<file path="config.mk">
export PLATFORM = asap7
export DESIGN_NAME = alu_op_sequencer
export DESIGN_NICKNAME = d
export VERILOG_FILES = /design/src/rtl/alu_seq_pkg.sv /design/src/rtl/alu_op_sequencer_btn_conditioner.sv /design/src/rtl/alu_op_sequencer.sv
export SDC_FILE = /design/constraint.sdc
export NUM_CORES = 1
export LEC_CHECK = 0
export BUFFER_PORTS_ARGS = -buffer_cell BUFx2_ASAP7_75t_R
export CAP_MARGIN = 15
export CORE_ASPECT_RATIO = 1.1
export CORE_MARGIN = 2
export CORE_UTILIZATION = 58
export CORNER = WC
export DETAILED_ROUTE_END_ITERATION = 8
export HOLD_SLACK_MARGIN = 12.0
export MAX_ROUTING_LAYER = M5
export PLACE_DENSITY = 0.81
export SLEW_MARGIN = 20
export SYNTH_ARGS = -nofsm -noshare
export SYNTH_HDL_FRONTEND = slang
export SYNTH_SLANG_ARGS = --single-unit
</file>
<file path="constraint.sdc">
# times in ps, capacitances in fF
create_clock -name clk -period 560 [get_ports clk]
set_input_delay 112 -clock clk [delete_from_list [all_inputs] [get_ports clk]]
set_output_delay 112 -clock clk [all_outputs]
set_load 1 [all_outputs]
</file>
<file path="src/rtl/alu_seq_pkg.sv">
// Shared state encodings, opcode constants and the select-switch decoder
// for the front-panel ALU operation sequencer.
package alu_seq_pkg;

    localparam logic [2:0] ST_LOAD_A  = 3'd0;
    localparam logic [2:0] ST_LOAD_B  = 3'd1;
    localparam logic [2:0] ST_LOAD_OP = 3'd2;
    localparam logic [2:0] ST_EXEC    = 3'd3;
    localparam logic [2:0] ST_SHOW    = 3'd4;

    localparam logic [3:0] OP_0  = 4'd0;
    localparam logic [3:0] OP_1  = 4'd1;
    localparam logic [3:0] OP_2  = 4'd2;
    localparam logic [3:0] OP_3  = 4'd3;
    localparam logic [3:0] OP_4  = 4'd4;
    localparam logic [3:0] OP_8  = 4'd8;
    localparam logic [3:0] OP_9  = 4'd9;
    localparam logic [3:0] OP_10 = 4'd10;
    localparam logic [3:0] OP_11 = 4'd11;
    localparam logic [3:0] OP_12 = 4'd12;

    // Returns {valid, op}; sel[4:0] must contain exactly one zero, sel[5] picks the upper bank.
    function automatic logic [4:0] decode_sel(input logic [5:0] sel);
        logic [4:0] r;
        r = 5'b0_0000;
        case (sel[4:0])
            5'b01111: r = {1'b1, sel[5] ? OP_8  : OP_0};
            5'b10111: r = {1'b1, sel[5] ? OP_9  : OP_1};
            5'b11011: r = {1'b1, sel[5] ? OP_10 : OP_2};
            5'b11101: r = {1'b1, sel[5] ? OP_11 : OP_3};
            5'b11110: r = {1'b1, sel[5] ? OP_12 : OP_4};
            default:  r = 5'b0_0000;
        endcase
        return r;
    endfunction

endpackage

</file>
<file path="src/rtl/alu_op_sequencer_btn_conditioner.sv">
// Push-button conditioner: 2-flop synchroniser, debounce on a stable-sample
// count, and a one-cycle pulse on each accepted press (high->low) edge.
module btn_conditioner #(
    parameter int unsigned DEBOUNCE_CYCLES = 500000
) (
    input  logic clk,
    input  logic rst_n,
    input  logic btn_n,
    output logic press_p
);

    localparam int unsigned CNT_W = (DEBOUNCE_CYCLES > 1) ? $clog2(DEBOUNCE_CYCLES) : 1;
    localparam logic [CNT_W-1:0] CNT_MAX = CNT_W'(DEBOUNCE_CYCLES - 1);

    logic             sync1_q;
    logic             sync2_q;
    logic             level_q;
    logic [CNT_W-1:0] cnt_q;

    // Counter tracks consecutive samples that disagree with the accepted level.
    always_ff @(posedge clk or negedge rst_n) begin
        if (!rst_n) begin
            sync1_q <= 1'b1;
            sync2_q <= 1'b1;
            level_q <= 1'b1;
            cnt_q   <= '0;
            press_p <= 1'b0;
        end else begin
            sync1_q <= btn_n;
            sync2_q <= sync1_q;
            press_p <= 1'b0;
            if (sync2_q == level_q) begin
                cnt_q <= '0;
            end else if (cnt_q == CNT_MAX) begin
                level_q <= sync2_q;
                cnt_q   <= '0;
                press_p <= ~sync2_q;
            end else begin
                cnt_q <= cnt_q + CNT_W'(1);
            end
        end
    end

endmodule

</file>
<file path="src/rtl/alu_op_sequencer.sv">
// Front-panel sequencer: latches A, B and opcode on successive step presses,
// fires one ALU start pulse, then captures result/flags for display.
module alu_op_sequencer
    import alu_seq_pkg::*;
#(
    parameter int unsigned WIDTH           = 4,
    parameter int unsigned ALU_LATENCY     = 1,
    parameter int unsigned DEBOUNCE_CYCLES = 500000
) (
    input  logic             clk,
    input  logic             rst_n,
    input  logic             btn_step_n,
    input  logic             btn_clr_n,
    input  logic [WIDTH-1:0] data_sw,
    input  logic [5:0]       sel_sw,
    input  logic [WIDTH-1:0] alu_result,
    input  logic [3:0]       alu_flags,
    output logic [WIDTH-1:0] alu_a,
    output logic [WIDTH-1:0] alu_b,
    output logic [3:0]       alu_op,
    output logic             alu_start,
    output logic [WIDTH-1:0] result_out,
    output logic [3:0]       flags_out,
    output logic             result_valid,
    output logic             op_err,
    output logic [2:0]       state_out
);

    localparam int unsigned LAT_W = (ALU_LATENCY > 1) ? $clog2(ALU_LATENCY) : 1;
    localparam logic [LAT_W-1:0] LAT_LOAD = LAT_W'(ALU_LATENCY - 1);

    logic             step_p;
    logic             clr_p;
    logic [4:0]       dec;
    logic [2:0]       state_q, state_d;
    logic [LAT_W-1:0] lat_q, lat_d;
    logic [WIDTH-1:0] a_d, b_d, res_d;
    logic [3:0]       op_d, flg_d;
    logic             start_d, valid_d, err_d;

    btn_conditioner #(.DEBOUNCE_CYCLES(DEBOUNCE_CYCLES)) u_step (
        .clk     (clk),
        .rst_n   (rst_n),
        .btn_n   (btn_step_n),
        .press_p (step_p)
    );

    btn_conditioner #(.DEBOUNCE_CYCLES(DEBOUNCE_CYCLES)) u_clr (
        .clk     (clk),
        .rst_n   (rst_n),
        .btn_n   (btn_clr_n),
        .press_p (clr_p)
    );

    assign dec       = decode_sel(sel_sw);
    assign state_out = state_q;

    // Next-state and next-output logic; abort has priority over everything.
    always_comb begin
        state_d = state_q;
        lat_d   = lat_q;
        a_d     = alu_a;
        b_d     = alu_b;
        op_d    = alu_op;
        res_d   = result_out;
        flg_d   = flags_out;
        err_d   = op_err;
        start_d = 1'b0;
        if (clr_p) begin
            state_d = ST_LOAD_A;
            err_d   = 1'b0;
        end else begin
            case (state_q)
                ST_LOAD_A: begin
                    if (step_p) begin
                        a_d     = data_sw;
                        state_d = ST_LOAD_B;
                    end
                end
                ST_LOAD_B: begin
                    if (step_p) begin
                        b_d     = data_sw;
                        state_d = ST_LOAD_OP;
                    end
                end
                ST_LOAD_OP: begin
                    if (step_p) begin
                        if (dec[4]) begin
                            op_d    = dec[3:0];
                            err_d   = 1'b0;
                            start_d = 1'b1;
                            state_d = ST_EXEC;
                        end else begin
                            err_d = 1'b1;
                        end
                    end
                end
                ST_EXEC: begin
                    // Count is loaded during the start cycle, so capture lands ALU_LATENCY cycles after it.
                    if (alu_start) begin
                        lat_d = LAT_LOAD;
                    end else if (lat_q != '0) begin
                        lat_d = lat_q - LAT_W'(1);
                    end else begin
                        res_d   = alu_result;
                        flg_d   = alu_flags;
                        state_d = ST_SHOW;
                    end
                end
                ST_SHOW: begin
                    if (step_p) state_d = ST_LOAD_A;
                end
                default: state_d = ST_LOAD_A;
            endcase
        end
        valid_d = (state_d == ST_SHOW);
    end

    always_ff @(posedge clk or negedge rst_n) begin
        if (!rst_n) begin
            state_q      <= ST_LOAD_A;
            lat_q        <= '0;
            alu_a        <= '0;
            alu_b        <= '0;
            alu_op       <= '0;
            alu_start    <= 1'b0;
            result_out   <= '0;
            flags_out    <= '0;
            result_valid <= 1'b0;
            op_err       <= 1'b0;
        end else begin
            state_q      <= state_d;
            lat_q        <= lat_d;
            alu_a        <= a_d;
            alu_b        <= b_d;
            alu_op       <= op_d;
            alu_start    <= start_d;
            result_out   <= res_d;
            flags_out    <= flg_d;
            result_valid <= valid_d;
            op_err       <= err_d;
        end
    end

endmodule

</file>
# [After elaboration in Yosys (flattened, before gate mapping)]
# Index checks and enable logic that the tools add are counted.
# W data, S select, Z words.
[totals] ff_bits=73 inputBits=22 out_inout_bits=26 word_cells=88
[classes] n_addsub=3 n_eq_ne=14 muxes=33 n_bitwise=7 n_reduce_logical=11
[op_table] op="$mux W19" n=4
[op_table] op="$add A19 B1 Y19 const B" n=2
[op_table] op="$eq A19 B19 Y1 const B" n=2
[op_table] op="$pmux W5 S5" n=1
[op_table] op="$mux W3" n=8
[op_table] op="$eq A5 B5 Y1 const B" n=4
[op_table] op="$mux W4" n=5
[op_table] op="$pmux W3 S5" n=1
[op_table] op="$mux W1" n=14
[op_table] op="$reduce_and A2 Y1" n=4
[op_table] op="$reduce_and A4 Y1" n=2
[op_table] op="$not A1 Y1" n=7
[op_table] op="$eq A3 B2 Y1 const B" n=2
[op_table] op="$eq A3 B3 Y1 const B" n=2
[op_table] op="$reduce_and A3 Y1" n=2
[op_table] op="$eq A5 B4 Y1 const B" n=1
[op_table] op="$reduce_bool A2 Y1" n=2
[op_table] op="$eq A3 B1 Y1 const B" n=1
[op_table] op="$logic_not A3 Y1" n=1
[op_table] op="$eq A1 B1 Y1" n=2
[op_table] op="$sub A1 B1 Y1 const B" n=1

# [Longest topological paths before layout]
# Gate-level depths: netlist of the first run.
[logic_depth] word_depth=7 mapped_depth=7 depth_no_buf=5

# [Hierarchy]
# Synthesis of the first run repeated with hierarchy kept, for this count alone.
[unflattened] cells_unflattened=357 hier_area_um2=53.756
[by_module_without_submodules] mod="alu_op_sequencer" n_inst=1 cells_per_inst=136 area_per_inst_um2=19.756 seq_area_each_um2=9.477
[by_module_without_submodules] mod="btn_conditioner at u_step" n_inst=1 cells_per_inst=119 area_per_inst_um2=17.963 seq_area_each_um2=8.719
[by_module_without_submodules] mod="btn_conditioner at u_clr" n_inst=1 cells_per_inst=102 area_per_inst_um2=16.038 seq_area_each_um2=8.719

# [Worst setup path before layout of the first run]
# OpenSTA, ideal clock, no wires.
[synth_timing] path_type="register -> register" startpoint="reg u_step.cnt_q[0]" endpoint="reg u_step.cnt_q[15]" setup_time_ps=33.2 arrival_time_ps=464.8 required_time_ps=526.8 path_slack_ps=62.0 stages_incl_launch_ff=7 path_buffers=1 synth_period_minus_slack_ps=498.0 cell_sequence="DFFASRHQNx1 -> OR5x1 -> OR4x1 -> BUFx3 -> OR4x1 -> XOR2x2 -> AND2x4"
[synth_via] elab_chain_len=3 elab_cells_between_ends=4 cone_classes="1 x add/sub; 1 x eq/ne; 2 x mux"
[synth_lines] item="from (decl)" line="alu_op_sequencer_btn_conditioner.sv:18" source="logic [CNT_W-1:0] cnt_q;"
[synth_lines] item="from (signal assigned)" line="alu_op_sequencer_btn_conditioner.sv:39" source="cnt_q <= cnt_q + CNT_W'(1);"
[synth_lines] item="$add A19 B1 Y19 or $eq A19 B19 Y1 (tied branches)" line="alu_op_sequencer_btn_conditioner.sv:39, alu_op_sequencer_btn_conditioner.sv:34"
[synth_lines] item="$mux W19 *" line="alu_op_sequencer_btn_conditioner.sv:34" source="end else if (cnt_q == CNT_MAX) begin"
[synth_lines] item="$mux W19 *" line="alu_op_sequencer_btn_conditioner.sv:32" source="if (sync2_q == level_q) begin"
# Every way passes the cells marked *; elsewhere a longest branch is shown, timed or not.
# A chain may end at the register's enable or synchronous reset.

# [Final worst setup path of the first run]
[layout_timing] startpoint="reg u_clr.cnt_q[0]" endpoint="reg u_clr.cnt_q[16]"
[layout_via] elab_chain_len=3 elab_cells_between_ends=4 cone_classes="1 x add/sub; 1 x eq/ne; 2 x mux"
[layout_lines] item="from (decl)" line="alu_op_sequencer_btn_conditioner.sv:18"
[layout_lines] item="from (signal assigned)" line="alu_op_sequencer_btn_conditioner.sv:39"
[layout_lines] item="$add A19 B1 Y19 or $eq A19 B19 Y1 (tied branches)" line="alu_op_sequencer_btn_conditioner.sv:39, alu_op_sequencer_btn_conditioner.sv:34"
[layout_lines] item="$mux W19 *" line="alu_op_sequencer_btn_conditioner.sv:34"
[layout_lines] item="$mux W19 *" line="alu_op_sequencer_btn_conditioner.sv:32"
# Marks and branches as above.

==> results.yml, run 1 <==
die:
  io_pins: 48
  fp.dieH_um: 13.7
  initial_utilization_pct: 60.2
  die_x_um: 12.8
  rows: 35
  coreArea_um2: 82.7
  die_area_um2: 176
timing:
  relSlewSlack_pct: 65.1
  max_freq_ghz: 1.99
  rsz0062_at_grt: "false"
  skew_ps: 9.21
  hold_viol_final: 0
  timing.final.max_slew_violations: 0
  worst_slack_ps: 57.8
  fin_crit_sh_pct: 89.7
  tns_ps: 0
  layout_min_cycle_time_ps: 502
  max_slew.worst_pin.slew_ps: 112
  setup_viol: 0
clocking:
  clk_pin_slew_ps: 53
  clock_latency_ps: 94
  cts_resized: 0
  root_buffer: "BUFx2"
  cts_setup_buffers: 0
  cts_tree: "done"
  clock-sinks: 71
  h-tree-depth: 3
  clockBufferDepth: 2
  cts_buffers: 9
setup_path:
  worstSetupPathType: "register to register"
  slowest_delay_ps: 128
  cp_num_buf_inv: 0
  crit_chain: "OR5x1 -> OR3x1 -> OR4x1 -> XOR2x2 -> AND2x2"
  startpoint_type: "register"
  cp-end-kind: "register"
  worstPathMaxFanout: 6
  crit_family: "simple AND/OR/NAND/NOR gates"
  arrival_ps: 569
  critical_path_required_ps: 627
  crit_path_top_delay_cell: "DFFASRHQNx1"
synthesis:
  synth_area_per_cell_um2: 0.150
  synth_seq_cells: 71
  yosysWarnings: 1
  syn_area_um2: 49.8
  synth_cells: 331
  ys_seq_area_share_pct: 54.0
  yosysUniqueCellTypes: 26
drt:
  drc: 0
  first_iter_violations: 61
  drtPass1Iterations: 2
  wire_per_inst_um: 1.57
  wirelength_um: 833
  drtAntennaViolNets: 0
  via_count: 3225
  viasPerCell: 6.07
global_routing:
  grt_pass1_wl_mm: 1.37
  gr-total-overflow: 0
  grt_max_degree: 54
  grt_pass1_vias: 3044
  grt_use_total_pct: 7.55
place:
  place.gp.congestion: 0.568
  place_worst_setup_slack_ps: 64.6
  portBuffers: 47
  placed_area_um2: 57.8
  hpwl_um: 632
  dp_cells: 510
cells_and_area:
  register_area_um2: 26.9
  final_area_um2: 60.2
  multiInputGateArea_um2: 20.0
  syn_to_final_growth_pct: 20.8
  fillers: 447
  final_nets: 478
  drive_gt1_share_pct: 25.8
  stdcell_count: 531
  antenna_cells: 0
  final_cell_mix: "DFFASRHQNx1, TIEHIx1, BUFx2"
run_status:
  status: "finished clean"
min_path:
  hold_class: "primary input to asynchronous set/reset pin"
power:
  cellPowerDensity_mw_per_mm2: 2630
  p_leak_nw: 622
  peakVddDrop_mv: 1.03
run:
  cap_violations: 0
## stage by stage
stage	hold slack (ps)	util (%)	total power, mW
3_5_place_dp	67.9	69.9	0.0840
3_3_place_gp	67.7	69.9	0.0838
2_1_floorplan	67.2	-	0.0787
6_report	25.0	72.8	0.158
4_1_cts	34.6	72.0	0.158
5_1_grt	14.7	72.8	0.165
## per-layer routing
layer | up-vias | routed length, µm | global-route usage, %
M1 | 1279 | - | -
M2 | 1762 | 336 | 13.2
M3 | 146 | 394 | 11.0
M4 | 38 | 59 | 1.67
M5 | 0 | 43 | 2.60
M6 | 0 | 0 | -
M7 | - | 0 | -
## power by group
part           total (mW)  switching (mW)  internal [mW]
Sequential         0.0690         0.00134         0.0675
Clock              0.0753          0.0382         0.0370
Combinational      0.0140         0.00810        0.00545
Total               0.158          0.0476          0.110
## final timing paths
kind | depth (start not counted) | from | slack (ps) | to
worst min-delay path | 2 | rst_n | 25 | u_clr.cnt_q[15]
worst max-delay path | 5 | u_clr.cnt_q[0] | 58 | u_clr.cnt_q[16]
worst min register to register | 1 | u_step.sync1_q | 60 | u_step.sync2_q
min in group clk | 2 | alu_flags[3] | 38 | flags_out[3]
worst max register to register | 5 | u_clr.cnt_q[0] | 58 | u_clr.cnt_q[16]
max in group asynchronous | 4 | rst_n | 391 | alu_a[1]
## synth_stat cells
library cell / number / area [µm²]
OA21x2: 8 / 0.816
NOR2x1: 15 / 1.31
OA211x2: 2 / 0.233
AND5x1: 3 / 0.350
NOR3x1: 1 / 0.160
OR2x2: 6 / 0.525
XNOR2x2: 3 / 0.481
AO21x1: 16 / 1.40
AND2x4: 1 / 0.146
XOR2x2: 12 / 1.92
INVx1: 47 / 2.06
OR4x1: 13 / 1.33
AND4x1: 6 / 0.612
AND3x1: 34 / 2.97
BUFx2: 9 / 0.656
AOI21x1: 2 / 0.233
NAND2x1: 28 / 2.45
OR5x1: 6 / 0.700
AOI22x1: 1 / 0.146
OAI21x1: 10 / 1.17
OR3x1: 17 / 1.49
AO32x1: 1 / 0.117
DFFASRHQNx1: 71 / 26.9
AND2x2: 17 / 1.49
TIEHIx1: 1 / 0.0437
BUFx3: 1 / 0.0875
## logic make-up after synthesis
group | after synthesis | synth area share [%]
flops | 71 | 54.0
xor+xnor | 15 | 4.83
simple gates | 147 | 27.2
compound gates | 40 | 8.26
other cells | 1 | 0.0878
buf+inv | 57 | 5.62
## layout make-up
| class | instances | area share, % |
|---|---|---|
| tie | 71 | 5.16 |
| inverter | 47 | 3.42 |
| multi-input combinational | 202 | 33.3 |
| clock buffer | 15 | 2.59 |
| clock inverter | 1 | 0.145 |
| sequential | 71 | 44.7 |
| tap | 70 | 3.39 |
| timing repair buffer | 54 | 7.22 |
## what timing repair did
action	CTS	global route
endpoints found under the hold margin	2	5
hold buffers	2	1
setup endpoints to repair	0	0
## registers in the layout, indices dropped and copies added, names as in the netlist, 2 cells and up
signal / cells
u_clr.cnt_q: 19
alu_b: 4
result_out: 4
u_step.cnt_q: 19
state_out: 2
alu_op: 4
alu_a: 4
flags_out: 4
Note: power is estimated with default switching activity, not from simulation.
==> run 2, diff against run 1 <==
--- a/config.mk
+++ b/config.mk
@@ -14,7 +14,7 @@
 export DETAILED_ROUTE_END_ITERATION = 8
 export HOLD_SLACK_MARGIN = 12.0
 export MAX_ROUTING_LAYER = M5
-export PLACE_DENSITY = 0.81
+export PLACE_DENSITY_LB_ADDON = 0.2
 export SLEW_MARGIN = 20
 export SYNTH_ARGS = -nofsm -noshare
 export SYNTH_HDL_FRONTEND = slang
==> run 2 against run 1 <==
  * Critical path depth stayed put
  * Highest routed layer unchanged
  * Fmax hardly changed
  * Clock-buffer cell count stayed put
  * Critical path type unchanged
  * First-iteration DRC count is 38% higher
  * Global-route usage hardly changed
  * Critical endpoint is now u_step.cnt_q[15]
  * Sequential share of layout area is 0.38 points higher
==> results.yml, run 2 (synthesis results as in run 1) <==
setup_path:
  arrival_ps: 577
  crit_path_top_delay_cell: "DFFASRHQNx1"
  worstPathMaxFanout: 9
  crit_chain: "OR5x1 -> OR4x1 -> OR4x1 -> XOR2x2 -> AND2x4"
  rrSetupSlack_ps: 58
  critical_path_required_ps: 635
  worst_path_most_repeated_cell: "OR4x1"
  slowest_delay_ps: 125
  worstSetupPathType: "register to register"
  cp-end-kind: "register"
  startpoint_type: "register"
clocking:
  cts_tree: "done"
  clock_latency_ps: 95
  clock-sinks: 71
  h-tree-depth: 3
  root_buffer: "BUFx2"
  clockBufferDepth: 2
  cts_buffers: 9
  clk_pin_slew_ps: 53
  cts_setup_buffers: 0
cells_and_area:
  final_area_um2: 59.6
  final_nets: 475
  antenna_cells: 0
  final_cell_mix: "DFFASRHQNx1, TIEHIx1, BUFx2"
  reg_top3: "u_clr.cnt_q: 19 flops, u_step.cnt_q: 19 flops"
  syn_to_final_growth_pct: 19.8
  fillers: 418
  drive_gt1_share_pct: 25.3
global_routing:
  grt_pass1_wl_mm: 1.38
  grt_max_degree: 49
  grt_use_total_pct: 7.57
  grt_pass1_vias: 3043
  gr-total-overflow: 0
place:
  place_worst_setup_slack_ps: 64.2
  placed_area_um2: 57.8
  portBuffers: 47
  place.gp.congestion: 0.567
  hpwl_um: 620
drt:
  via_count: 3239
  drtAntennaViolNets: 0
  drc: 0
  first_iter_violations: 84
  drtPass1Iterations: 2
  wirelength_um: 830
  viasPerCell: 6.13
  wire_per_inst_um: 1.57
min_path:
  hold_class: "primary input to register"
timing:
  relSlewSlack_pct: 23.6
  skew_ps: 9.10
  rsz0062_at_grt: "false"
  timing.final.max_slew_violations: 0
  max_slew.worst_pin.slew_ps: 244
  layout_min_cycle_time_ps: 502
  worst_slack_ps: 58.2
  setup_viol: 0
  fin_crit_sh_pct: 89.6
  tns_ps: 0
  hold_viol_final: 0
  max_freq_ghz: 1.99
die:
  fp.dieH_um: 13.7
  io_pins: 48
  initial_utilization_pct: 60.2
  rows: 35
  coreArea_um2: 82.7
  die_area_um2: 176
  die_x_um: 12.8
run:
  cap_violations: 0
power:
  cellPowerDensity_mw_per_mm2: 2690
  p_leak_nw: 612
  peakVddDrop_mv: 1.01
run_status:
  status: "finished clean"
## run 2: timing repair
item	in CTS	in global routing
resized for setup	0	0
hold buffers	2	0
hold endpoints to repair	2	0
## run 2: power by group
group	leakage (nW)	internal (mW)	switching [mW]
clock network	28.9	0.0402	0.0383
logic	450	0.00465	0.00794
registers	133	0.0675	0.00135
total	612	0.112	0.0476
## run 2: through the flow
stage / hold slack, ps / std cells / total power [mW] / util (%)
2_1_floorplan: 67.2 / 401 / 0.0787 / -
4_1_cts: 33.4 / 528 / 0.161 / 72.2
3_5_place_dp: 68.3 / 510 / 0.0840 / 69.9
5_1_grt: 26.1 / 528 / 0.166 / 72.2
6_report: 36.8 / 528 / 0.161 / 72.2
3_3_place_gp: 67.9 / 510 / 0.0839 / 69.9
## run 2: final cells by class
type / count / area (µm²) / area share [%]
flip-flops and latches: 71 / 26.9 / 45.1
tie cells: 71 / 3.11 / 5.21
clock buffers: 15 / 1.66 / 2.79
clock inverters: 1 / 0.0729 / 0.122
inverters: 47 / 2.06 / 3.45
well taps: 70 / 2.04 / 3.42
multi-input cells: 202 / 20.0 / 33.6
repair buffers: 51 / 3.75 / 6.28
## run 2: worst max-delay path: cells and delay by family, from the launching register on
family / cells / cell delay, ps
AND/OR/NAND/NOR: 4 / 296
flip-flops: 1 / 125
XOR/XNOR: 1 / 59
## run 2: metal layers
metal  vias up  share of wire, %  routed length [µm]  GRT usage (%)
M5           0               4.8                  40           2.46
M7           -                 0                   0              -
M3         170                48                 400           11.1
M6           0                 0                   0              -
M2        1756                38                 318           13.2
M1        1273                 -                   -              -
M4          40               8.4                  70           1.76
## run 2: final timing paths
path / endpoint / from / depth (start not counted)
worst min register to register: u_step.sync2_q / u_step.sync1_q / 1
max in group asynchronous: u_clr.cnt_q[6] / rst_n / 2
worst min-delay path: flags_out[2] / alu_flags[2] / 2
worst max-delay path: u_step.cnt_q[15] / u_step.cnt_q[0] / 5
worst max register to register: u_step.cnt_q[15] / u_step.cnt_q[0] / 5
min in group asynchronous: alu_op[2] / rst_n / 1
==> run 3, diff against run 2 <==
--- a/config.mk
+++ b/config.mk
@@ -15,6 +15,7 @@
 export HOLD_SLACK_MARGIN = 12.0
 export MAX_ROUTING_LAYER = M5
 export PLACE_DENSITY_LB_ADDON = 0.2
+export RECOVER_POWER = 50
 export SLEW_MARGIN = 20
 export SYNTH_ARGS = -nofsm -noshare
 export SYNTH_HDL_FRONTEND = slang
==> run 3 against run 2 <==
  * The run now ends with slew limit unresolved
  * Total power hardly changed
  * Sequential power about the same
  * Hold slack worse by 0.34 ps
  * Clock power about the same
  * Critical endpoint unchanged
  * Largest cell class unchanged
==> results.yml, run 3 (synthesis results as in run 1) <==
drt:
  wire_per_inst_um: 1.57
  first_iter_violations: 81
  wl_m2_um: 319
  viasPerCell: 6.15
  drtAntennaViolNets: 0
  via_count: 3249
  drtPass1Iterations: 3
  dr_wl_m4_um: 71
  m3_length_um: 398
  wirelength_um: 830
  drc: 0
min_path:
  hp-start: "btn_clr_n"
  hold_class: "primary input to register"
  hold_depth: 2
  hold_end: "u_clr.sync1_q"
clocking:
  root_buffer: "BUFx2"
  clockBufferDepth: 2
  cts_tree: "done"
  h-tree-depth: 3
  clock_latency_ps: 95
  clk_pin_slew_ps: 52
  cts_buffers: 9
  clock-sinks: 71
timing:
  timing.final.max_slew_violations: 49
  worst_hold_slack_ps: 36.4
  tns_ps: 0
  relSlewSlack_pct: -4.73
  max_freq_ghz: 1.99
  skew_ps: 8.74
  setup_viol: 0
  hold_viol_final: 0
  layout_min_cycle_time_ps: 501
  rsz0062_at_grt: "false"
  max_slew.worst_pin.slew_ps: 335
  fin_crit_sh_pct: 89.5
die:
  die_x_um: 12.8
  io_pins: 48
  initial_utilization_pct: 60.2
  die_area_um2: 176
  fp.dieH_um: 13.7
  coreArea_um2: 82.7
  rows: 35
setup_path:
  reg2reg_from: "u_step.cnt_q[0]"
  startpoint_type: "register"
  cp-end-kind: "register"
  critical_path_required_ps: 635
  r2r_end: "u_step.cnt_q[15]"
  arrival_ps: 576
  worstPathMaxFanout: 9
  reg2reg_depth: 5
  rrSetupSlack_ps: 59
  worstSetupPathType: "register to register"
power:
  peakVddDrop_mv: 1.01
  p_leak_nw: 611
  power_uw: 161
  cellPowerDensity_mw_per_mm2: 2690
place:
  place.gp.congestion: 0.567
  hpwl_um: 620
  dp_cells: 510
  portBuffers: 47
cells_and_area:
  fillers: 420
  final_util_pct: 72.1
  stdcell_count: 528
  syn_to_final_growth_pct: 19.7
  final_cell_mix: "DFFASRHQNx1, TIEHIx1, BUFx2"
  final_nets: 475
  reg_top3: "u_clr.cnt_q: 19 flops, u_step.cnt_q: 19 flops"
  antenna_cells: 0
  drive_gt1_share_pct: 25.3
  multiInputGateArea_um2: 20.0
  register_area_um2: 26.9
run:
  cap_violations: 0
run_status:
  status: "complete, but fails checks"
  violations: "slew limit"
global_routing:
  gr-total-overflow: 0
  grt_use_total_pct: 7.57
  grt_pass1_wl_mm: 1.38
  grt_max_degree: 49
  grt_pass1_vias: 3043
==> run 3: metrics by stage <==
stage	area, µm²	worst slack (ps)
after global routing	59.6	47.0
after global placement	57.8	71.6
after floorplan	52.9	62.0
after detailed placement	57.8	64.2
after CTS	59.6	61.2
final	59.6	58.6
==> run 3: layout make-up <==
cell class	instances	area share (%)
flip-flops and latches	71	45.1
multi-input cells	202	33.6
repair buffers	51	6.24
tie cells	71	5.21
inverters	47	3.45
well taps	70	3.42
clock buffers	15	2.79
clock inverters	1	0.122
==> run 3: per-layer routing <==
metal  track usage, %  share of wire (%)  up-vias
M1                  -                  -     1273
M2               13.2                 38     1756
M3               11.1                 48      179
M4               1.76                8.6       41
M5               2.46                4.8        0
M6                  -                  0        0
M7                  -                  0        -
==> run 3: report_power, final <==
| group | internal [mW] | switching, mW |
|---|---|---|
| Combinational | 0.00458 | 0.00795 |
| Clock | 0.0402 | 0.0383 |
| Sequential | 0.0675 | 0.00135 |
==> run 3: how the worst max path moves through the flow <==
stage | start | endpoint | depth (start not counted)
3_5_place_dp | u_step.cnt_q[0] | u_step.cnt_q[15] | 5
2_1_floorplan | u_step.cnt_q[0] | u_step.cnt_q[15] | 6
3_3_place_gp | u_step.cnt_q[0] | u_step.cnt_q[15] | 5
5_1_grt | u_clr.cnt_q[0] | u_clr.cnt_q[16] | 5
4_1_cts | u_step.cnt_q[0] | u_step.cnt_q[15] | 5
6_report | u_step.cnt_q[0] | u_step.cnt_q[15] | 5
==> run 3: timing repair <==
item | CTS | global route
gates resized for setup | 0 | 0
setup endpoints to repair | 0 | 0
endpoints found under the hold margin | 2 | 0
hold buffers | 2 | 0
setup buffers | 0 | 0
==> run 3: worst max-delay path: stages, from the launching register on <==
cell and delay, ps:
DFFASRHQNx1 125, OR5x1 86, OR4x1 100, OR4x1 84, XOR2x2 59, AND2x4 27
